This run uses the ASAP7 PDK with modified .lib files. The gates' delay, capacitance and power values were changed, so the results differ from those of the original ASAP7. The other PDK files (.lef, .gds, wire RC) are unchanged.

<file path="src/rtl/mult_share_ctrl_pkg.sv">
// Shared definitions for the two-requester shift-add multiplier controller:
// FSM encoding, requester IDs and the default operand width.
package mult_share_ctrl_pkg;

    localparam int DEFAULT_N = 6;

    localparam logic REQ0 = 1'b0;
    localparam logic REQ1 = 1'b1;

    typedef enum logic [1:0] {
        ST_IDLE = 2'd0,
        ST_RUN  = 2'd1,
        ST_DONE = 2'd2
    } state_t;

endpackage

</file>
<file path="src/rtl/mult_share_ctrl_if.sv">
// Requester/consumer handshake bundle for mult_share_ctrl; the master drives
// operands and accepts results, the slave is the controller itself.
interface mult_share_ctrl_if
    import mult_share_ctrl_pkg::*;
#(
    parameter int N = DEFAULT_N
);

    logic           req0_valid;
    logic           req0_ready;
    logic [N-1:0]   req0_a;
    logic [N-1:0]   req0_b;

    logic           req1_valid;
    logic           req1_ready;
    logic [N-1:0]   req1_a;
    logic [N-1:0]   req1_b;

    logic           res_valid;
    logic           res_ready;
    logic [2*N-1:0] res_product;
    logic           res_id;

    modport master (
        output req0_valid, req0_a, req0_b,
        output req1_valid, req1_a, req1_b,
        output res_ready,
        input  req0_ready, req1_ready,
        input  res_valid, res_product, res_id
    );

    modport slave (
        input  req0_valid, req0_a, req0_b,
        input  req1_valid, req1_a, req1_b,
        input  res_ready,
        output req0_ready, req1_ready,
        output res_valid, res_product, res_id
    );

endinterface

</file>
<file path="src/rtl/mult_share_ctrl_datapath.sv">
// Right-shift shift-add multiplier datapath: operand registers, accumulator and
// iteration counter, sequenced by load/step from the controller.
module seq_mult_datapath
    import mult_share_ctrl_pkg::*;
#(
    parameter int N = DEFAULT_N
) (
    input  logic           Clock,
    input  logic           Resetn,
    input  logic           i_load,
    input  logic           i_step,
    input  logic [N-1:0]   i_a,
    input  logic [N-1:0]   i_b,
    output logic [2*N-1:0] o_acc,
    output logic           o_last
);

    localparam int CW = $clog2(N + 1);

    logic [N-1:0]   r_a;
    logic [N-1:0]   r_b;
    logic [2*N-1:0] r_acc;
    logic [CW-1:0]  r_cnt;
    logic [N:0]     w_sum;

    // The sum keeps its carry bit so the right shift never loses it.
    always_comb begin
        w_sum = {1'b0, r_acc[2*N-1:N]} + (r_b[0] ? {1'b0, r_a} : {(N+1){1'b0}});
    end

    always_ff @(posedge Clock or negedge Resetn) begin
        if (!Resetn) begin
            r_a   <= '0;
            r_b   <= '0;
            r_acc <= '0;
            r_cnt <= '0;
        end else if (i_load) begin
            r_a   <= i_a;
            r_b   <= i_b;
            r_acc <= '0;
            r_cnt <= CW'(N);
        end else if (i_step) begin
            r_acc <= {w_sum, r_acc[N-1:1]};
            r_b   <= r_b >> 1;
            r_cnt <= r_cnt - 1'b1;
        end
    end

    assign o_acc  = r_acc;
    assign o_last = (r_cnt == CW'(1));

endmodule

</file>
<file path="src/rtl/mult_share_ctrl.sv">
// Round-robin arbiter and sequencing FSM sharing one shift-add multiplier
// between two requesters; the product is held with its owner's ID until taken.
module mult_share_ctrl
    import mult_share_ctrl_pkg::*;
#(
    parameter int N = DEFAULT_N
) (
    input  logic          Clock,
    input  logic          Resetn,
    mult_share_ctrl_if.slave bus,
    output logic          busy
);

    state_t         r_state;
    logic           r_lastServed;
    logic           r_resValid;
    logic           r_resId;
    logic           r_busy;

    logic           w_win;
    logic           w_handshake;
    logic           w_step;
    logic           w_last;
    logic [N-1:0]   w_a;
    logic [N-1:0]   w_b;
    logic [2*N-1:0] w_acc;

    // On a tie the requester that was not served last wins.
    always_comb begin
        w_win = REQ0;
        if (bus.req0_valid && bus.req1_valid) begin
            w_win = ~r_lastServed;
        end else if (bus.req1_valid) begin
            w_win = REQ1;
        end
    end

    assign w_handshake    = (r_state == ST_IDLE) && (bus.req0_valid || bus.req1_valid);
    assign w_step         = (r_state == ST_RUN);
    assign w_a            = (w_win == REQ1) ? bus.req1_a : bus.req0_a;
    assign w_b            = (w_win == REQ1) ? bus.req1_b : bus.req0_b;
    assign bus.req0_ready = w_handshake && (w_win == REQ0);
    assign bus.req1_ready = w_handshake && (w_win == REQ1);

    seq_mult_datapath #(.N(N)) u_datapath (
        .Clock  (Clock),
        .Resetn (Resetn),
        .i_load (w_handshake),
        .i_step (w_step),
        .i_a    (w_a),
        .i_b    (w_b),
        .o_acc  (w_acc),
        .o_last (w_last)
    );

    always_ff @(posedge Clock or negedge Resetn) begin
        if (!Resetn) begin
            r_state      <= ST_IDLE;
            r_lastServed <= REQ1;
            r_resValid   <= 1'b0;
            r_resId      <= REQ0;
            r_busy       <= 1'b0;
        end else begin
            case (r_state)
                ST_IDLE: begin
                    if (w_handshake) begin
                        r_state      <= ST_RUN;
                        r_resId      <= w_win;
                        r_lastServed <= w_win;
                        r_busy       <= 1'b1;
                    end
                end
                ST_RUN: begin
                    if (w_last) begin
                        r_state    <= ST_DONE;
                        r_resValid <= 1'b1;
                    end
                end
                ST_DONE: begin
                    if (bus.res_ready) begin
                        r_state    <= ST_IDLE;
                        r_resValid <= 1'b0;
                        r_busy     <= 1'b0;
                    end
                end
                default: begin
                    r_state <= ST_IDLE;
                end
            endcase
        end
    end

    assign bus.res_valid   = r_resValid;
    assign bus.res_product = w_acc;
    assign bus.res_id      = r_resId;
    assign busy            = r_busy;

endmodule

</file>
<file path="src/flat_wrapper.sv">
// flat-port wrapper written by rule: the top's interface ports become plain ports
module mult_share_ctrl_flat import mult_share_ctrl_pkg::*;
#(
    parameter int N = DEFAULT_N
)
  (Clock, Resetn, busy, bus_req0_valid, bus_req0_a, bus_req0_b, bus_req1_valid, bus_req1_a, bus_req1_b, bus_res_ready, bus_req0_ready, bus_req1_ready, bus_res_valid, bus_res_product, bus_res_id);
  mult_share_ctrl_if #(.N(N)) bus_i ();
  input  logic Clock;
  input  logic Resetn;
  output logic busy;
  input wire logic [$bits(bus_i.req0_valid)-1:0] bus_req0_valid;
  input wire logic [$bits(bus_i.req0_a)-1:0] bus_req0_a;
  input wire logic [$bits(bus_i.req0_b)-1:0] bus_req0_b;
  input wire logic [$bits(bus_i.req1_valid)-1:0] bus_req1_valid;
  input wire logic [$bits(bus_i.req1_a)-1:0] bus_req1_a;
  input wire logic [$bits(bus_i.req1_b)-1:0] bus_req1_b;
  input wire logic [$bits(bus_i.res_ready)-1:0] bus_res_ready;
  output wire logic [$bits(bus_i.req0_ready)-1:0] bus_req0_ready;
  output wire logic [$bits(bus_i.req1_ready)-1:0] bus_req1_ready;
  output wire logic [$bits(bus_i.res_valid)-1:0] bus_res_valid;
  output wire logic [$bits(bus_i.res_product)-1:0] bus_res_product;
  output wire logic [$bits(bus_i.res_id)-1:0] bus_res_id;
  assign bus_i.req0_valid = bus_req0_valid;
  assign bus_i.req0_a = bus_req0_a;
  assign bus_i.req0_b = bus_req0_b;
  assign bus_i.req1_valid = bus_req1_valid;
  assign bus_i.req1_a = bus_req1_a;
  assign bus_i.req1_b = bus_req1_b;
  assign bus_i.res_ready = bus_res_ready;
  assign bus_req0_ready = bus_i.req0_ready;
  assign bus_req1_ready = bus_i.req1_ready;
  assign bus_res_valid = bus_i.res_valid;
  assign bus_res_product = bus_i.res_product;
  assign bus_res_id = bus_i.res_id;
  mult_share_ctrl #(.N(N)) u_core (.Clock(Clock), .Resetn(Resetn), .bus(bus_i), .busy(busy));
endmodule
</file>
<file path="config.mk">
export PLATFORM = asap7
export DESIGN_NAME = mult_share_ctrl_flat
export DESIGN_NICKNAME = d
export VERILOG_FILES = /design/src/rtl/mult_share_ctrl_pkg.sv /design/src/rtl/mult_share_ctrl_if.sv /design/src/rtl/mult_share_ctrl_datapath.sv /design/src/rtl/mult_share_ctrl.sv /design/src/flat_wrapper.sv
export SDC_FILE = /design/constraint.sdc
export NUM_CORES = 1
export LEC_CHECK = 0
export BC_NLDM_LIB_FILES = /design/modified/asap7sc7p5t_AO_RVT_FF_nldm_211120.lib /design/modified/asap7sc7p5t_INVBUF_RVT_FF_nldm_220122.lib /design/modified/asap7sc7p5t_OA_RVT_FF_nldm_211120.lib /design/modified/asap7sc7p5t_SIMPLE_RVT_FF_nldm_211120.lib /design/modified/asap7sc7p5t_SEQ_RVT_FF_nldm_220123.lib
export BUFFER_PORTS_ARGS = -buffer_cell BUFx2_ASAP7_75t_R
export CAP_MARGIN = 20
export CORE_AREA = 1 1 8.6 8.8
export CORNER = BC
export DETAILED_ROUTE_END_ITERATION = 6
export DIE_AREA = 0 0 9.6 9.8
export PLACE_DENSITY = 0.73
export SETUP_SLACK_MARGIN = 30.0
export SLEW_MARGIN = 40
export SYNTH_ARGS = -nofsm -noshare
export SYNTH_HDL_FRONTEND = slang
export SYNTH_SLANG_ARGS = --single-unit
</file>
<file path="constraint.sdc">
# times in ps, capacitances in fF
create_clock -name Clock -period 420 [get_ports Clock]
set_clock_uncertainty 15 [all_clocks]
set_input_delay 0 -clock Clock [delete_from_list [all_inputs] [get_ports Clock]]
set_output_delay 0 -clock Clock [all_outputs]
set_load 1 [all_outputs]
</file>
<file path="asap7_excerpts/config.mk">
# From asap7/config.mk (excerpt)
# A value set with ?= is a default, which the design's own settings replace.
export DONT_USE_CELLS          = *x1p*_ASAP7* *xp*_ASAP7*
export DONT_USE_CELLS          += SDF* ICG*
export IO_PLACER_H             ?= M4
export IO_PLACER_V             ?= M5
export PLACE_DENSITY ?= 0.60
export MIN_ROUTING_LAYER       ?= M2
export MIN_CLK_ROUTING_LAYER   ?= M4
export MAX_ROUTING_LAYER       ?= M7
</file>
<file path="asap7_excerpts/tech.lef">
# From asap7/lef/asap7_tech_1x_201209.lef (excerpt)
LAYER M2
  TYPE ROUTING ;
  DIRECTION HORIZONTAL ;
  WIDTH 0.018 ;
  PITCH 0.045 0.036 ;
END M2
LAYER M3
  TYPE ROUTING ;
  DIRECTION VERTICAL ;
  PITCH 0.036 ;
  WIDTH 0.018 ;
END M3
LAYER M4
  TYPE ROUTING ;
  DIRECTION HORIZONTAL ;
  PITCH 0.048 ;
  WIDTH 0.024 ;
END M4
LAYER M5
  TYPE ROUTING ;
  DIRECTION VERTICAL ;
  PITCH 0.048 ;
  WIDTH 0.024 ;
END M5
LAYER M6
  TYPE ROUTING ;
  DIRECTION HORIZONTAL ;
  PITCH 0.064 ;
  WIDTH 0.032 ;
END M6
LAYER M7
  TYPE ROUTING ;
  DIRECTION VERTICAL ;
  PITCH 0.064 ;
  WIDTH 0.032 ;
  TYPE ROUTING ;
  DIRECTION VERTICAL ;
END M7
# From asap7/lef/asap7sc7p5t_28_R_1x_220121a.lef (excerpt)
SITE asap7sc7p5t
  CLASS CORE ;
  SIZE 0.054 BY 0.270 ;
END asap7sc7p5t
</file>
<file path="asap7_excerpts/setRC.tcl">
# From asap7/setRC.tcl (excerpt)
# kohm/um and fF/um, for estimates until the routed wires are extracted.
set_layer_rc -layer M2 -resistance 4.62311E-02 -capacitance 1.84542E-01
set_layer_rc -layer M3 -resistance 3.63251E-02 -capacitance 1.53955E-01
set_layer_rc -layer M4 -resistance 2.03083E-02 -capacitance 1.89434E-01
set_layer_rc -layer M5 -resistance 1.93005E-02 -capacitance 1.71593E-01
set_layer_rc -layer M6 -resistance 1.18619E-02 -capacitance 1.76146E-01
set_layer_rc -layer M7 -resistance 1.25311E-02 -capacitance 1.47030E-01
set_wire_rc -signal -resistance 3.23151E-02 -capacitance 1.73323E-01
set_wire_rc -clock -resistance 5.13971E-02 -capacitance 1.44549E-01
</file>
<file path="asap7_excerpts/modified/cells.lib">
/* modified .lib (not the original values) */
/* Excerpt of the modified library that the flow read. It holds, for a selection of cell families,
   the type with the most total area after synthesis of run 1. Some cells of the worst setup path
   after synthesis of run 1 are included. Some of that path's arcs have their delay table, with only
   the index points near the path's slews and loads. Of an arc's conditions, only those that set its
   delay on the path are kept. The other tables are samples, cut to their first index points. Units
   and nominal conditions, the same in each file, are given once. Everything else is left out. */
/* /design/modified/asap7sc7p5t_AO_RVT_FF_nldm_211120.lib (modified) */
library (asap7sc7p5t_AO_RVT_FF_nldm_211120) {
  delay_model : table_lookup;
  capacitive_load_unit (1,ff);
  leakage_power_unit : "1pW";
  time_unit : "1ps";
  voltage_unit : "1V";
  nom_voltage : 0.77;
  lu_table_template (delay_template_7x7_x1) {
    variable_1 : input_net_transition;
    variable_2 : total_output_net_capacitance;
  }
  power_lut_template (power_template_7x7_x1) {
    variable_1 : input_transition_time;
    variable_2 : total_output_net_capacitance;
  }
  cell (AO221x1_ASAP7_75t_R) {
    area : 0.1458;
    pin (Y) {
      direction : output;
      function : "(A1 * A2) + (B1 * B2) + (C)";
      timing () {
        related_pin : "B1";
        timing_sense : positive_unate;
        timing_type : combinational;
        when : "(A1 * !A2 * B2 * !C)";
        cell_fall (delay_template_7x7_x1) {
          index_1 ("10, 20, 40");
          index_2 ("0.72, 1.44, 2.88");
          values ( \
            "14.3235, 16.1369, 19.15", \
            "16.3179, 18.1164, 21.1297", \
            "19.5112, 21.3417, 24.4574" \
          );
        }
      }
    }
    pin (A1) {
      direction : input;
      capacitance : 0.48769;
    }
    pin (A2) {
      direction : input;
      capacitance : 0.455897;
    }
    pin (B1) {
      direction : input;
      capacitance : 0.530505;
    }
    pin (B2) {
      direction : input;
      capacitance : 0.499955;
    }
    pin (C) {
      direction : input;
      capacitance : 0.497003;
    }
  }
  cell (AO222x2_ASAP7_75t_R) {
    area : 0.17496;
    leakage_power () {
      value : 188.09;
    }
    pin (Y) {
      direction : output;
      function : "(A1 * A2) + (B1 * B2) + (C1 * C2)";
      internal_power () {
        related_pin : "C2";
        when : "(!A1 * !A2 * !B1 * !B2 * C1)";
        rise_power (power_template_7x7_x1) {
          index_1 ("5, 10, 20");
          index_2 ("1.44, 2.88");
          values ( \
            "0.158726, 0.164578", \
            "0.155376, 0.161124", \
            "0.152051, 0.15516" \
          );
        }
      }
    }
    pin (A1) {
      direction : input;
      capacitance : 0.569168;
    }
    pin (A2) {
      direction : input;
      capacitance : 0.537424;
    }
    pin (B1) {
      direction : input;
      capacitance : 0.565601;
    }
    pin (B2) {
      direction : input;
      capacitance : 0.522438;
    }
    pin (C1) {
      direction : input;
      capacitance : 0.606698;
    }
    pin (C2) {
      direction : input;
      capacitance : 0.566698;
    }
  }
}
/* /design/modified/asap7sc7p5t_INVBUF_RVT_FF_nldm_220122.lib (modified) */
library (asap7sc7p5t_INVBUF_RVT_FF_nldm_211120) {
  lu_table_template (delay_template_7x7_x1) {
    variable_1 : input_net_transition;
    variable_2 : total_output_net_capacitance;
  }
  power_lut_template (power_template_7x7_x1) {
    variable_1 : input_transition_time;
    variable_2 : total_output_net_capacitance;
  }
  cell (BUFx6f_ASAP7_75t_R) {
    area : 0.1458;
    leakage_power () {
      value : 341.818;
    }
    pin (Y) {
      direction : output;
      function : "A";
      timing () {
        related_pin : "A";
        timing_sense : positive_unate;
        timing_type : combinational;
        cell_rise (delay_template_7x7_x1) {
          index_1 ("5, 10");
          index_2 ("2.88, 5.76");
          values ( \
            "9.94984, 11.4617", \
            "11.3521, 12.8563" \
          );
        }
      }
    }
    pin (A) {
      direction : input;
      capacitance : 1.45314;
    }
  }
  cell (INVx1_ASAP7_75t_R) {
    area : 0.04374;
    leakage_power () {
      value : 31.3116;
    }
    pin (Y) {
      direction : output;
      function : "!A";
      timing () {
        related_pin : "A";
        timing_sense : negative_unate;
        timing_type : combinational;
        cell_rise (delay_template_7x7_x1) {
          index_1 ("10, 20");
          index_2 ("0.72, 1.44, 2.88");
          values ( \
            "4.9598, 6.57931, 9.44115", \
            "6.51475, 8.66595, 12.0557" \
          );
        }
      }
      internal_power () {
        related_pin : "A";
        rise_power (power_template_7x7_x1) {
          index_1 ("5, 10, 20");
          index_2 ("0.72, 1.44");
          values ( \
            "0.140503, 0.144705", \
            "0.13528, 0.137809", \
            "0.137104, 0.138092" \
          );
        }
      }
    }
    pin (A) {
      direction : input;
      capacitance : 0.738413;
    }
  }
}
/* /design/modified/asap7sc7p5t_OA_RVT_FF_nldm_211120.lib (modified) */
library (asap7sc7p5t_OA_RVT_FF_nldm_211120) {
  lu_table_template (delay_template_7x7_x1) {
    variable_1 : input_net_transition;
    variable_2 : total_output_net_capacitance;
  }
  cell (OA22x2_ASAP7_75t_R) {
    area : 0.1458;
    pin (Y) {
      direction : output;
      function : "(A1 * B1) + (A1 * B2) + (A2 * B1) + (A2 * B2)";
      timing () {
        related_pin : "A2";
        timing_sense : positive_unate;
        timing_type : combinational;
        when : "(!A1 * B1 * !B2)";
        cell_fall (delay_template_7x7_x1) {
          index_1 ("5, 10");
          index_2 ("1.44, 2.88");
          values ( \
            "11.2697, 12.935", \
            "12.175, 13.8397" \
          );
        }
      }
    }
    pin (A1) {
      direction : input;
      capacitance : 0.519192;
    }
    pin (A2) {
      direction : input;
      capacitance : 0.552152;
    }
    pin (B1) {
      direction : input;
      capacitance : 0.478723;
    }
    pin (B2) {
      direction : input;
      capacitance : 0.525475;
    }
  }
  cell (OAI21x1_ASAP7_75t_R) {
    area : 0.11664;
    leakage_power () {
      value : 126.373;
    }
    pin (Y) {
      direction : output;
      function : "(!A1 * !A2) + (!B)";
    }
    pin (A1) {
      direction : input;
      capacitance : 1.05333;
    }
    pin (A2) {
      direction : input;
      capacitance : 0.917082;
    }
    pin (B) {
      direction : input;
      capacitance : 1.17206;
    }
  }
}
/* /design/modified/asap7sc7p5t_SIMPLE_RVT_FF_nldm_211120.lib (modified) */
library (asap7sc7p5t_SIMPLE_RVT_FF_nldm_250407) {
  lu_table_template (delay_template_7x7) {
    variable_1 : input_net_transition;
    variable_2 : total_output_net_capacitance;
  }
  cell (AND2x2_ASAP7_75t_R) {
    area : 0.08748;
    cell_leakage_power : 73.1116;
    leakage_power () {
      value : 73.1116;
    }
    pin (Y) {
      direction : output;
      function : "(A * B)";
      timing () {
        related_pin : "A";
        timing_sense : positive_unate;
        timing_type : combinational;
        cell_rise (delay_template_7x7) {
          index_1 ("5, 10, 20");
          index_2 ("1.44, 2.88");
          values ( \
            "13.0472, 15.2813", \
            "13.9181, 16.15", \
            "15.4723, 17.7161" \
          );
        }
      }
    }
    pin (A) {
      direction : input;
      capacitance : 0.639046;
    }
    pin (B) {
      direction : input;
      capacitance : 0.652022;
    }
  }
  cell (FAx1_ASAP7_75t_R) {
    area : 0.20412;
    cell_leakage_power : 103.255;
    leakage_power () {
      value : 103.255;
    }
    pin (CON) {
      direction : output;
      function : "(!A * !B) + (!A * !CI) + (!B * !CI)";
      timing () {
        related_pin : "B";
        timing_sense : negative_unate;
        timing_type : combinational;
        when : "(A * !CI)";
        cell_fall (delay_template_7x7) {
          index_1 ("10, 20, 40");
          index_2 ("2.88, 5.76, 11.52");
          values ( \
            "21.1882, 32.1, 53.7504", \
            "23.9856, 34.9452, 56.628", \
            "29.5627, 40.6862, 62.4025" \
          );
        }
      }
    }
    pin (SN) {
      direction : output;
      function : "(A * B * !CI) + (A * !B * CI) + (!A * B * CI) + (!A * !B * !CI)";
    }
    pin (A) {
      direction : input;
      capacitance : 2.10458;
    }
    pin (B) {
      direction : input;
      capacitance : 2.30924;
    }
    pin (CI) {
      direction : input;
      capacitance : 1.70083;
    }
  }
  cell (NAND2x1_ASAP7_75t_R) {
    area : 0.08748;
    cell_leakage_power : 73.0228;
    leakage_power () {
      value : 73.0228;
    }
    pin (Y) {
      direction : output;
      function : "(!A) + (!B)";
      timing () {
        related_pin : "A";
        timing_sense : negative_unate;
        timing_type : combinational;
        cell_rise (delay_template_7x7) {
          index_1 ("5, 10");
          index_2 ("0.72, 1.44");
          values ( \
            "6.35905, 8.0009", \
            "7.70306, 9.35472" \
          );
        }
      }
    }
    pin (A) {
      direction : input;
      capacitance : 0.927923;
    }
    pin (B) {
      direction : input;
      capacitance : 0.929273;
    }
  }
  cell (NOR2x1_ASAP7_75t_R) {
    area : 0.08748;
    cell_leakage_power : 39.9094;
    leakage_power () {
      value : 39.9094;
    }
    pin (Y) {
      direction : output;
      function : "(!A * !B)";
      timing () {
        related_pin : "A";
        timing_sense : negative_unate;
        timing_type : combinational;
        cell_rise (delay_template_7x7) {
          index_1 ("5, 10");
          index_2 ("0.72, 1.44");
          values ( \
            "5.21697, 6.66946", \
            "6.15405, 7.6529" \
          );
        }
      }
    }
    pin (A) {
      direction : input;
      capacitance : 1.38359;
    }
    pin (B) {
      direction : input;
      capacitance : 1.40232;
    }
  }
  cell (OR3x1_ASAP7_75t_R) {
    area : 0.08748;
    cell_leakage_power : 94.6487;
    leakage_power () {
      value : 94.6487;
    }
    pin (Y) {
      direction : output;
      function : "(A) + (B) + (C)";
      timing () {
        related_pin : "C";
        timing_sense : positive_unate;
        timing_type : combinational;
        cell_fall (delay_template_7x7) {
          index_1 ("20, 40, 80");
          index_2 ("1.44, 2.88");
          values ( \
            "16.676, 19.5303", \
            "18.4417, 21.3784", \
            "21.1823, 24.2055" \
          );
        }
      }
    }
    pin (A) {
      direction : input;
      capacitance : 0.830193;
    }
    pin (B) {
      direction : input;
      capacitance : 0.778747;
    }
    pin (C) {
      direction : input;
      capacitance : 0.82076;
    }
  }
  cell (TIEHIx1_ASAP7_75t_R) {
    area : 0.04374;
    cell_leakage_power : 0.804307;
    leakage_power () {
      value : 0.804307;
    }
    pin (H) {
      direction : output;
      function : "1";
    }
  }
  cell (XNOR2x2_ASAP7_75t_R) {
    area : 0.16038;
    cell_leakage_power : 185.238;
    leakage_power () {
      value : 185.238;
    }
    pin (Y) {
      direction : output;
      function : "(A * B) + (!A * !B)";
      timing () {
        related_pin : "A";
        timing_sense : non_unate;
        timing_type : combinational;
        cell_rise (delay_template_7x7) {
          index_1 ("5, 10, 20");
          index_2 ("1.44, 2.88");
          values ( \
            "18.2471, 20.2424", \
            "19.2638, 21.2639", \
            "21.0434, 23.0409" \
          );
        }
      }
    }
    pin (A) {
      direction : input;
      capacitance : 1.36362;
    }
    pin (B) {
      direction : input;
      capacitance : 1.27807;
    }
  }
}
/* /design/modified/asap7sc7p5t_SEQ_RVT_FF_nldm_220123.lib (modified) */
library (asap7sc7p5t_SEQ_RVT_FF_nldm_220123) {
  lu_table_template (delay_template_7x7) {
    variable_1 : input_net_transition;
    variable_2 : total_output_net_capacitance;
  }
  power_lut_template (passive_power_template_7x1) {
    variable_1 : input_transition_time;
  }
  cell (DFFASRHQNx1_ASAP7_75t_R) {
    area : 0.37908;
    leakage_power () {
      value : 150.63;
    }
    pin (QN) {
      direction : output;
      function : "IQN";
      timing () {
        related_pin : "CLK";
        timing_sense : non_unate;
        timing_type : rising_edge;
        cell_fall (delay_template_7x7) {
          index_1 ("5, 10, 20");
          index_2 ("2.88, 5.76");
          values ( \
            "37.4053, 45.1119", \
            "38.6356, 46.3399", \
            "40.8793, 48.584" \
          );
        }
      }
    }
    pin (CLK) {
      direction : input;
      capacitance : 0.477994;
      internal_power () {
        when : "(!D * !RESETN * !SETN * !QN)";
        rise_power (passive_power_template_7x1) {
          index_1 ("5, 10");
          values ( \
            "0.30774, 0.303287" \
          );
        }
      }
    }
    pin (D) {
      direction : input;
      capacitance : 0.592258;
    }
    pin (RESETN) {
      direction : input;
      capacitance : 0.762764;
    }
    pin (SETN) {
      direction : input;
      capacitance : 1.10624;
    }
    ff (IQN,IQNN) {
      clear : "!SETN";
      clocked_on : "CLK";
      next_state : "!D";
      preset : "!RESETN";
    }
  }
}
</file>
The following results are with the modified .lib, not the original.
# The excerpt's cells in the synthesized netlist of run 1
[synth_cell_usage]
columns = ["cell_type", "n", "area_um2"]
rows = [
  ["DFFASRHQNx1", 33, 12.510],
  ["AO222x2", 8, 1.400],
  ["INVx1", 32, 1.400],
  ["OAI21x1", 11, 1.283],
  ["OR3x1", 12, 1.050],
  ["XNOR2x2", 4, 0.642],
  ["NAND2x1", 7, 0.612],
  ["AND2x2", 6, 0.525],
  ["BUFx6f", 3, 0.437],
  ["AO221x1", 2, 0.292],
  ["OA22x2", 2, 0.292],
  ["NOR2x1", 3, 0.262],
  ["FAx1", 1, 0.204],
  ["TIEHIx1", 1, 0.044],
  ["other types (21)", 60, 6.648],
  ["all cells", 185, 27.600],
]

# Cell delays on the worst setup path before layout of run 1
# No wires, ideal clock.
[synth_path_start]
path_type = "register -> register"
launch_clk_at_ps = 0.0
[synth_arcs]
columns = ["cell_type", "pins", "edge_in_out", "input_slew_ps", "fanout", "output_load_fF", "cell_delay_ps", "out_arrival_ps"]
rows = [
  ["DFFASRHQNx1", "CLK -> QN", "rise -> fall", 0.0, 5, 4.83, 41.4, 41.4],
  ["OR3x1", "C -> Y", "fall -> fall", 28.8, 3, 2.27, 19.1, 60.5],
  ["INVx1", "A -> Y", "fall -> rise", 10.9, 1, 2.31, 8.5, 69.0],
  ["FAx1", "B -> CON", "rise -> fall", 12.2, 4, 3.06, 22.5, 91.5],
  ["AO221x1", "B1 -> Y", "fall -> fall", 36.1, 1, 0.55, 18.5, 110.0],
  ["OA22x2", "A2 -> Y", "fall -> fall", 6.0, 3, 2.28, 12.4, 122.4],
  ["AO21x1", "A2 -> Y", "fall -> fall", 6.9, 2, 1.16, 10.9, 133.3],
  ["AO21x1", "A1 -> Y", "fall -> fall", 6.6, 1, 1.03, 11.1, 144.4],
  ["AOI22x1", "B1 -> Y", "fall -> rise", 6.3, 1, 0.59, 6.6, 151.1],
]
[synth_capture]
arrival_time_ps = 151.1
t_required_ps = 393.0
setup_slack_ps = 241.9

The following results are with the modified .lib, not the original.
==> results of run 1 <==
==> kinds of logic (layout without fill, tap and decap cells) <==
family / Yosys count / in the layout / synth area share
xor+xnor: 5 / 5 / 0.0296
flops: 33 / 33 / 0.453
buf+inv: 43 / 172 / 0.0967
other cells: 1 / 33 / 0.00158
compound gates: 61 / 61 / 0.269
fa+ha+maj: 2 / 2 / 0.0122
simple gates: 40 / 40 / 0.138
==> cell usage in the layout (no fill, tap or decap), types with 2 or more instances in the layout <==
| cell type | netlist | final |
|---|---|---|
| AND2x2 | 6 | 6 |
| AND3x1 | 3 | 3 |
| AO21x1 | 14 | 14 |
| AO221x1 | 2 | 2 |
| AO222x2 | 8 | 8 |
| AO32x1 | 4 | 4 |
| AOI21x1 | 2 | 2 |
| AOI22x1 | 6 | 6 |
| BUFx2 | 5 | 137 |
| DFFASRHQNx1 | 33 | 33 |
| INVx1 | 32 | 32 |
| INVx2 | 0 | 2 |
| NAND2x1 | 7 | 7 |
| NAND3x1 | 2 | 2 |
| NOR2x1 | 3 | 3 |
| OA211x2 | 4 | 4 |
| OA21x2 | 6 | 6 |
| OA22x2 | 2 | 2 |
| OAI21x1 | 11 | 11 |
| OR2x2 | 2 | 2 |
| OR3x1 | 12 | 12 |
| OR4x1 | 2 | 2 |
| TIEHIx1 | 1 | 33 |
| XNOR2x2 | 4 | 4 |
==> routing by layer <==
metal  track usage  vias up
M1               -      929
M2           0.191     1294
M3           0.189      185
M4          0.0277       40
M5          0.0375        0
M6               0        0
M7               0        -
==> repair_timing <==
item                      in CTS  in global routing
setup buffers                  0                  0
hold endpoints to repair      60                  0
hold buffers                  87                  0
==> path summary, 6_finish.rpt <==
kind	end	slack [ps]	depth (start not counted)
min	u_core.u_datapath.r_b[0]$_DFFE_PN0P_	3	6
min reg2reg	u_core.u_datapath.o_acc[4]$_DFFE_PN0P_	13	1
max	u_core.u_datapath.o_acc[11]$_DFFE_PN0P_	207	8
max in group asynchronous	u_core.r_lastServed$_DFFE_PN1P_	342	5
min in group asynchronous	u_core.u_datapath.r_b[3]$_DFFE_PN0P_	6	5
max reg2reg	u_core.u_datapath.o_acc[11]$_DFFE_PN0P_	207	8
==> sequential cells by signal (all words and copies together) (netlist names) <==
signal / count
u_core.u_datapath.o_acc: 12
u_core.u_datapath.r_a: 6
u_core.u_datapath.r_b: 6
u_core.u_datapath.r_cnt: 3
u_core.r_state: 2
u_core.bus.res_id: 1
u_core.bus.res_valid: 1
u_core.busy: 1
u_core.r_lastServed: 1
==> metrics by stage <==
stage,instances,hold slack [ps],instance area [um^2],setup slack (ps),utilization
finish,402,3.39,39.5,207,0.692
CTS,402,1.08,39.5,208,0.692
floorplan,217,-35.6,29.0,242,-
global placement,307,-2.32,32.6,213,0.571
detailed placement,307,-2.49,32.6,211,0.571
global route,402,2.19,39.5,202,0.692
==> final cells by class <==
type | count | area share
flip-flops and latches | 33 | 0.316
clock buffers | 5 | 0.00922
well taps | 56 | 0.0413
inverters | 32 | 0.0354
tie cells | 33 | 0.0365
clock inverters | 3 | 0.00479
repair buffers | 132 | 0.243
multi-input cells | 108 | 0.313
==> power by group through the flow <==
stage | logic (W) | clock network [W] | registers (W)
floorplan | 0.000267 | 0 | 0.000229
global placement | 0.000290 | 0 | 0.000246
detailed placement | 0.000292 | 0 | 0.000247
CTS | 0.000359 | 0.0000582 | 0.000243
global route | 0.000383 | 0.0000614 | 0.000249
finish | 0.000363 | 0.0000575 | 0.000245
==> tightest hold or removal path, stage by stage <==
cell,delay (ps)
BUFx2,10
BUFx2,11
AO222x2,14
BUFx2,11
OA21x2,7
BUFx2,10
==> Yosys cell counts, types with 2 or more instances <==
cell / n
AO32x1: 4
AO222x2: 8
BUFx6f: 3
AOI22x1: 6
NOR2x1: 3
AO221x1: 2
INVx1: 32
NAND2x1: 7
OA22x2: 2
OR2x2: 2
OR3x1: 12
AND3x1: 3
OA21x2: 6
DFFASRHQNx1: 33
AND2x2: 6
OAI21x1: 11
AO21x1: 14
OR4x1: 2
AOI21x1: 2
OA211x2: 4
BUFx2: 5
XNOR2x2: 4
NAND3x1: 2
==> flow_summary.toml, run 1 <==
[run_status]
status = "completed"

[route]
drt-total-wl_um = 659
first_pass_iters = 4
routedWlPerCell_um = 1.64
wl_m2_um = 209
dr.first_iter.drc_count = 48
drtAntennaViolNets = 0
topRoutingLayerUsed = "M5"
vias = 2448
wl_m3_um = 340
drc = 0
via_per_inst = 6.09
dr_wl_m4_um = 67

[global_route]
grt_usage = 0.0913
grt-ovfl-total = 0
grt_start_max_net_pins = 34
first_global_vias = 2395
grt_pass1_wl_mm = 1.09

[power_and_ir_drop]
combinationalPowerShare = 0.545
peakVddDrop_mv = 3.50
power_density_nw_per_um2 = 16800
p_int_w = 0.000368
p_total_w = 0.000665
p_leak_nw = 21.8
clkPwrFrac = 0.086
seqPwrFrac = 0.368
p_switching_w = 0.000297
switching_share = 0.447

[logic_synthesis]
synth_ff_type = "DFFASRHQNx1"
syn-cell-area_um2 = 27.6
synth.top_cell.area_share = 0.453
yosysWarningCount = 1
postSynth.asyncResetShare = 1.00
synthCells = 185
ys_ff_latch = 33
synth_cell_types = 35
syn_avg_cell_area_um2 = 0.149
synth_top_area_cell = "DFFASRHQNx1"
yosys-top-cells-area = "DFFASRHQNx1, AO222x2, INVx1, OAI21x1, AO21x1"
seq_area_frac_synth = 0.453

[clock_network]
root_buffer = "BUFx2"
clkTransAtPathRegs_ps = 21
clock_path_buffers = 2
clock_latency_ps = 34
clock-sinks = 33
h-tree-depth = 2
cts_tree = "done"
cts_resized = 0
cts-buffers-inserted = 5

[layout]
multi_input_area_um2 = 12.4
drive_above_1_share = 0.509
fill_cells = 291
synthToLayoutAreaGrowth_pct = 43.3
final_nets = 375
n_antenna_cell = 0
seq_area_um2 = 12.5

[sta]
hold_violations = 0
finalMaxSlewViolations = 0
worst_slew_pin_slew_ps = 100
fmax_mhz = 4700
rsz0062_at_grt = "false"
final.min_clock_period_ps = 213
timing.final.crit_share = 0.506
setup_viol = 0
finalSetupTns_ps = 0
max-slew-margin-rel = 0.687

[place]
portBuffers = 45
place.gp.congestion = 0.520
dp_hpwl_um = 398

[critical_path]
crit_type = "reg -> reg"
worst_path_max_delay_cell = "DFFASRHQNx1"
crit_arrival_ps = 220
critPathTopFamily = "flip-flops"
worst_setup_path_start_kind = "register"
cp_max_fo = 14
rr_startpoint = "u_core.u_datapath.r_b[0]$_DFFE_PN0P_"
cp-startpoint = "u_core.u_datapath.r_b[0]$_DFFE_PN0P_"
crit_required_ps = 428
worstPathCellList = "OR3x1 > INVx1 > FAx1 > AO221x1 > OA22x2 > AO21x1 > AO21x1 > AOI22x1"
end_kind = "register"
slowest_delay_ps = 68
cpMostUsedCell = "AO21x1"
crit_buf_inv = 1

[floorplanning]
pin_count = 46
die_height_um = 9.80
fp.dieW_um = 9.60
coreArea_um2 = 57.2
dieArea_um2 = 94.1
initial_core_util = 0.483
placementRows = 28

[worst_hold_path]
min-delay-start = "bus_req0_b[0]"
hold_path.class = "in -> reg"

[flow_run]
max_cap_viol_count = 0
(Power assumes the default switching activity.)
==> run 2: changes to the inputs <==
Settings changed: PLACE_DENSITY 0.73 to 0.76.
Clock period 420 ps to 180 ps, I/O delays scaled along.
The following results are with the modified .lib, not the original.
==> flow_summary.toml, run 2 (synthesized netlist as in run 1, its figures left out) <==
[layout]
final_cell_mix = "BUFx2, DFFASRHQNx1, TIEHIx1, INVx1, BUFx3"
final_cells = 440
n_antenna_cell = 0
layout_commonest_cell = "BUFx2"
fin_util = 0.754
final_nets = 414
largest_reg_flops = 12
synthToLayoutAreaGrowth_pct = 56.2
drive_above_1_share = 0.563

[clock_network]
clock_latency_ps = 34
cts-buffers-inserted = 5
clkTransAtPathRegs_ps = 23
clock_path_buffers = 2
clock-sinks = 33
root_buffer = "BUFx2"
cts_tree = "done"
h-tree-depth = 2

[critical_path]
cpMostUsedCell = "AO21x1"
crit_type = "reg -> reg"
crit_arrival_ps = 184
reg2reg_to = "u_core.u_datapath.o_acc[11]$_DFFE_PN0P_"
crit_required_ps = 190
reg2regPathDepth = 8
rr_startpoint = "u_core.u_datapath.r_b[0]$_DFFE_PN0P_"
worst_setup_path_start_kind = "register"
end_kind = "register"
reg2reg_slack_ps = 6
slowest_delay_ps = 40
worst_path_max_delay_cell = "DFFASRHQNx1"
worstPathCellList = "BUFx6f > NOR2x2 > FAx1 > AO221x1 > OA22x2 > AO21x1 > AO21x1 > AOI22x1"
cp_max_fo = 4
cp-startpoint = "u_core.u_datapath.r_b[0]$_DFFE_PN0P_"
crit_path_end = "u_core.u_datapath.o_acc[11]$_DFFE_PN0P_"

[sta]
rsz0062_at_grt = "true"
finalSetupTns_ps = 0
hold_violations = 0
max-slew-margin-rel = 0.684
worst_slew_pin_slew_ps = 101
final.min_clock_period_ps = 174
timing.final.crit_share = 0.968
setup_viol = 0
fmax_mhz = 5740
finalMaxSlewViolations = 0

[place]
place.gp.congestion = 0.500
portBuffers = 45
dp_hpwl_um = 409
place_inst = 310

[floorplanning]
initial_core_util = 0.483
die_height_um = 9.80
dieArea_um2 = 94.1
pin_count = 46
placementRows = 28
coreArea_um2 = 57.2
fp.dieW_um = 9.60

[global_route]
grt_start_max_net_pins = 34
grt_pass1_wl_mm = 1.25
grt_usage = 0.104
first_global_vias = 2683
grt-ovfl-total = 0

[power_and_ir_drop]
seqPwrFrac = 0.349
switching_share = 0.447
p_switching_w = 0.000704
peakVddDrop_mv = 10.1
power_density_nw_per_um2 = 36500
p_total_w = 0.00158
clkPwrFrac = 0.093
p_int_w = 0.000871
combinationalPowerShare = 0.558
p_leak_nw = 25.8

[run_status]
status = "completed"

[route]
dr.first_iter.drc_count = 55
drtAntennaViolNets = 0
vias = 2797
routedWlPerCell_um = 1.78
first_pass_iters = 4
drc = 0
via_per_inst = 6.36
drt-total-wl_um = 781

[worst_hold_path]
hold_path.class = "in -> reg"

[flow_run]
max_cap_viol_count = 0
-- run 2: cell count changes in the layout (fill, tap and decap cells not counted) --
cell | before | now
INVx2 | 2 | 1
NOR2x2 | 1 | 2
BUFx3 | 0 | 16
BUFx2 | 137 | 155
BUFx6f | 0 | 5
BUFx8 | 0 | 1
NOR2x1 | 3 | 2
INVx1 | 32 | 31
-- run 2: layer usage --
layer | global-route usage | wire length (um)
M5 | 0.0343 | 39
M4 | 0.0313 | 96
M6 | 0 | 0
M3 | 0.226 | 411
M7 | 0 | 0
M2 | 0.214 | 233
-- run 2: how the worst min path moves through the flow --
stage                     slack, ps  cells past startpoint     startpoint                              endpoint
after floorplan                 -36                      0         Resetn       u_core.r_lastServed$_DFFE_PN1P_
after global placement           -3                      3  bus_req0_b[3]  u_core.u_datapath.r_b[3]$_DFFE_PN0P_
after detailed placement         -3                      3  bus_req0_b[3]  u_core.u_datapath.r_b[3]$_DFFE_PN0P_
after CTS                       -10                      6  bus_req1_b[1]  u_core.u_datapath.r_b[1]$_DFFE_PN0P_
after global routing            0.6                      7  bus_req0_b[2]  u_core.u_datapath.r_b[2]$_DFFE_PN0P_
final                             1                      7  bus_req1_b[1]  u_core.u_datapath.r_b[1]$_DFFE_PN0P_
-- run 2: cell type report --
cell class | instances | area (um^2)
flip-flops and latches | 33 | 12.5
clock buffers | 6 | 0.539
clock inverters | 1 | 0.0729
well taps | 56 | 1.63
tie cells | 33 | 1.44
inverters | 32 | 1.41
multi-input cells | 108 | 12.4
fillers | 251 | 14.0
repair buffers | 171 | 13.1
-- run 2: what timing repair did --
action / CTS / global route
setup buffers: 16 / 0
gates resized for setup: 0 / 4
hold buffers: 102 / 5
pin swaps: 7 / 3
endpoints found under the hold margin: 66 / 5
endpoints found under the setup margin: 10 / 12
-- run 2: critical path: cells and delay by family, from the launching register on --
family	cells	cell delay, ps
AOI/OAI and AO/OA	5	63
adders and majority gates	1	23
buffers and inverters	1	16
DFF	1	40
and+or+nand+nor	1	6
-- run 2: per-stage QoR --
stage / hold WS (ps) / setup WS (ps) / area (um^2)
floorplan: -35.6 / 3.69 / 29.1
global placement: -2.58 / 8.19 / 33.0
detailed placement: -2.70 / 6.00 / 33.0
CTS: -10.1 / 8.75 / 42.7
global route: 0.649 / 3.30 / 43.1
finish: 1.20 / 5.73 / 43.1
-- run 2: power groups by stage --
stage          Clock, W  Sequential [W]  Combinational, W
5_1_grt        0.000156        0.000556          0.000913
6_report       0.000147        0.000549          0.000879
2_1_floorplan         0        0.000535          0.000628
4_1_cts        0.000146        0.000544          0.000852
3_5_place_dp          0        0.000556          0.000726
3_3_place_gp          0        0.000553          0.000721
==> run 3: changes to the inputs <==
Settings changed: CORE_AREA 1 1 8.6 8.8 to 1 1 11.7 6.6, DIE_AREA 0 0 9.6 9.8 to 0 0 12.7 7.6.
The following results are with the modified .lib, not the original.
==> flow_summary.toml, run 3 (synthesized netlist as in run 1, its figures left out) <==
[sta]
max-slew-margin-rel = 0.688
final.min_clock_period_ps = 172
finalSetupTns_ps = 0
setup_viol = 0
finalMaxSlewViolations = 0
setup_slack_ps = 7.57
whs_ps = -0.0665
timing.final.crit_share = 0.958
hold_violations = 1
rsz0062_at_grt = "true"
worst_slew_pin_slew_ps = 100
fmax_mhz = 5800

[floorplanning]
pin_count = 46
die_height_um = 7.60
coreArea_um2 = 57.4
initial_core_util = 0.480
placementRows = 20
dieArea_um2 = 96.5
fp.dieW_um = 12.7

[worst_hold_path]
hold_path.class = "in -> reg"

[place]
place.gp.congestion = 0.562
portBuffers = 45
dp_hpwl_um = 459
pre_cts_ws_ps = 5.24

[power_and_ir_drop]
p_int_w = 0.000871
peakVddDrop_mv = 18.5
power_density_nw_per_um2 = 37000
seqPwrFrac = 0.350
p_leak_nw = 25.9
combinationalPowerShare = 0.551
switching_share = 0.448
clkPwrFrac = 0.099
p_total_w = 0.00158
p_switching_w = 0.000707

[layout]
final_nets = 413
fin_util = 0.742
largest_reg_flops = 12
n_antenna_cell = 0
final_cell_mix = "BUFx2, DFFASRHQNx1, TIEHIx1, INVx1, BUFx3"
drive_above_1_share = 0.563
synthToLayoutAreaGrowth_pct = 54.5
layout_commonest_cell = "BUFx2"

[critical_path]
worst_path_max_delay_cell = "DFFASRHQNx1"
cp_max_fo = 4
end_kind = "register"
slowest_delay_ps = 37
cpMostUsedCell = "AO21x1"
worst_setup_path_start_kind = "register"
worstPathCellList = "BUFx6f > NOR2x2 > FAx1 > AO221x1 > OA22x2 > AO21x1 > AO21x1 > AOI22x1"
crit_arrival_ps = 183
crit_required_ps = 190
reg2reg_slack_ps = 8
crit_type = "reg -> reg"

[route]
drc = 0
routedWlPerCell_um = 1.97
drtAntennaViolNets = 0
first_pass_iters = 4
vias = 2763
via_per_inst = 6.52
drt-total-wl_um = 835
dr.first_iter.drc_count = 84

[global_route]
grt_pass1_wl_mm = 1.31
grt_start_max_net_pins = 34
grt-ovfl-total = 0
grt_usage = 0.107
first_global_vias = 2562

[run_status]
violations = "hold timing"
status = "finished, violations left"

[clock_network]
h-tree-depth = 2
cts_tree = "done"
cts-buffers-inserted = 5
clock_path_buffers = 2
clock-sinks = 33
clkTransAtPathRegs_ps = 15
clock_latency_ps = 37
root_buffer = "BUFx4"

[flow_run]
max_cap_viol_count = 0
run 3: cell count changes in the layout (fill, tap and decap cells not counted):
cell	change
BUFx2	-4
BUFx3	-1
BUFx4	+5
BUFx8	-1
INVx2	+2
INVx3	-1
run 3: layout make-up:
type / instances / area [um^2]
inverter: 32 / 1.41
tap: 40 / 1.17
timing repair buffer: 170 / 13.0
tie: 33 / 1.44
clock buffer: 6 / 0.583
clock inverter: 2 / 0.117
multi-input combinational: 108 / 12.4
sequential: 33 / 12.5
fill: 242 / 14.8
run 3: per-layer routing:
| metal | routed length (um) | part of all wire | GRT usage | up-vias |
|---|---|---|---|---|
| M1 | - | - | - | 1005 |
| M2 | 291 | 0.35 | 0.241 | 1469 |
| M3 | 407 | 0.49 | 0.221 | 259 |
| M4 | 115 | 0.14 | 0.0434 | 30 |
| M5 | 20 | 0.024 | 0.0158 | 0 |
| M6 | 0 | 0 | 0 | 0 |
| M7 | 0 | 0 | 0 | - |
run 3: power groups by stage:
stage | clock network, W | registers, W | logic, W
2_1_floorplan | 0 | 0.000535 | 0.000628
6_report | 0.000156 | 0.000553 | 0.000870
3_5_place_dp | 0 | 0.000558 | 0.000740
3_3_place_gp | 0 | 0.000555 | 0.000730
5_1_grt | 0.000164 | 0.000560 | 0.000905
4_1_cts | 0.000157 | 0.000547 | 0.000844
run 3: final timing paths:
| kind | from | end | cells past startpoint |
|---|---|---|---|
| hold reg to reg | u_core.u_datapath.o_acc[5]$_DFFE_PN0P_ | u_core.u_datapath.o_acc[4]$_DFFE_PN0P_ | 1 |
| setup reg to reg | u_core.u_datapath.r_b[0]$_DFFE_PN0P_ | u_core.u_datapath.o_acc[11]$_DFFE_PN0P_ | 8 |
| min in group asynchronous | Resetn | u_core.u_datapath.o_acc[1]$_DFFE_PN0P_ | 5 |
| hold / removal | bus_req0_b[5] | u_core.u_datapath.r_b[5]$_DFFE_PN0P_ | 6 |
| max in group asynchronous | Resetn | u_core.r_lastServed$_DFFE_PN1P_ | 5 |
| setup / recovery | u_core.u_datapath.r_b[0]$_DFFE_PN0P_ | u_core.u_datapath.o_acc[11]$_DFFE_PN0P_ | 8 |
run 3: worst max-delay path: cells and delay by family (launching register included):
kind / cells / cell delay [ps]
adders and majority gates: 1 / 25
AOI/OAI and AO/OA: 5 / 62
DFF: 1 / 37
buffers and inverters: 1 / 15
and+or+nand+nor: 1 / 6
run 3: repair_timing:
item,CTS,global route
resized for setup,0,5
hold buffers,101,7
setup buffers,13,0
endpoints found under the setup margin,8,16
hold endpoints to repair,66,6
pin swaps,5,2
run 3: per-stage QoR:
stage	instances	instance area (um^2)
after CTS	417	42.0
after detailed placement	295	32.7
after floorplan	217	29.1
after global placement	295	32.7
final	424	42.6
after global routing	424	42.6
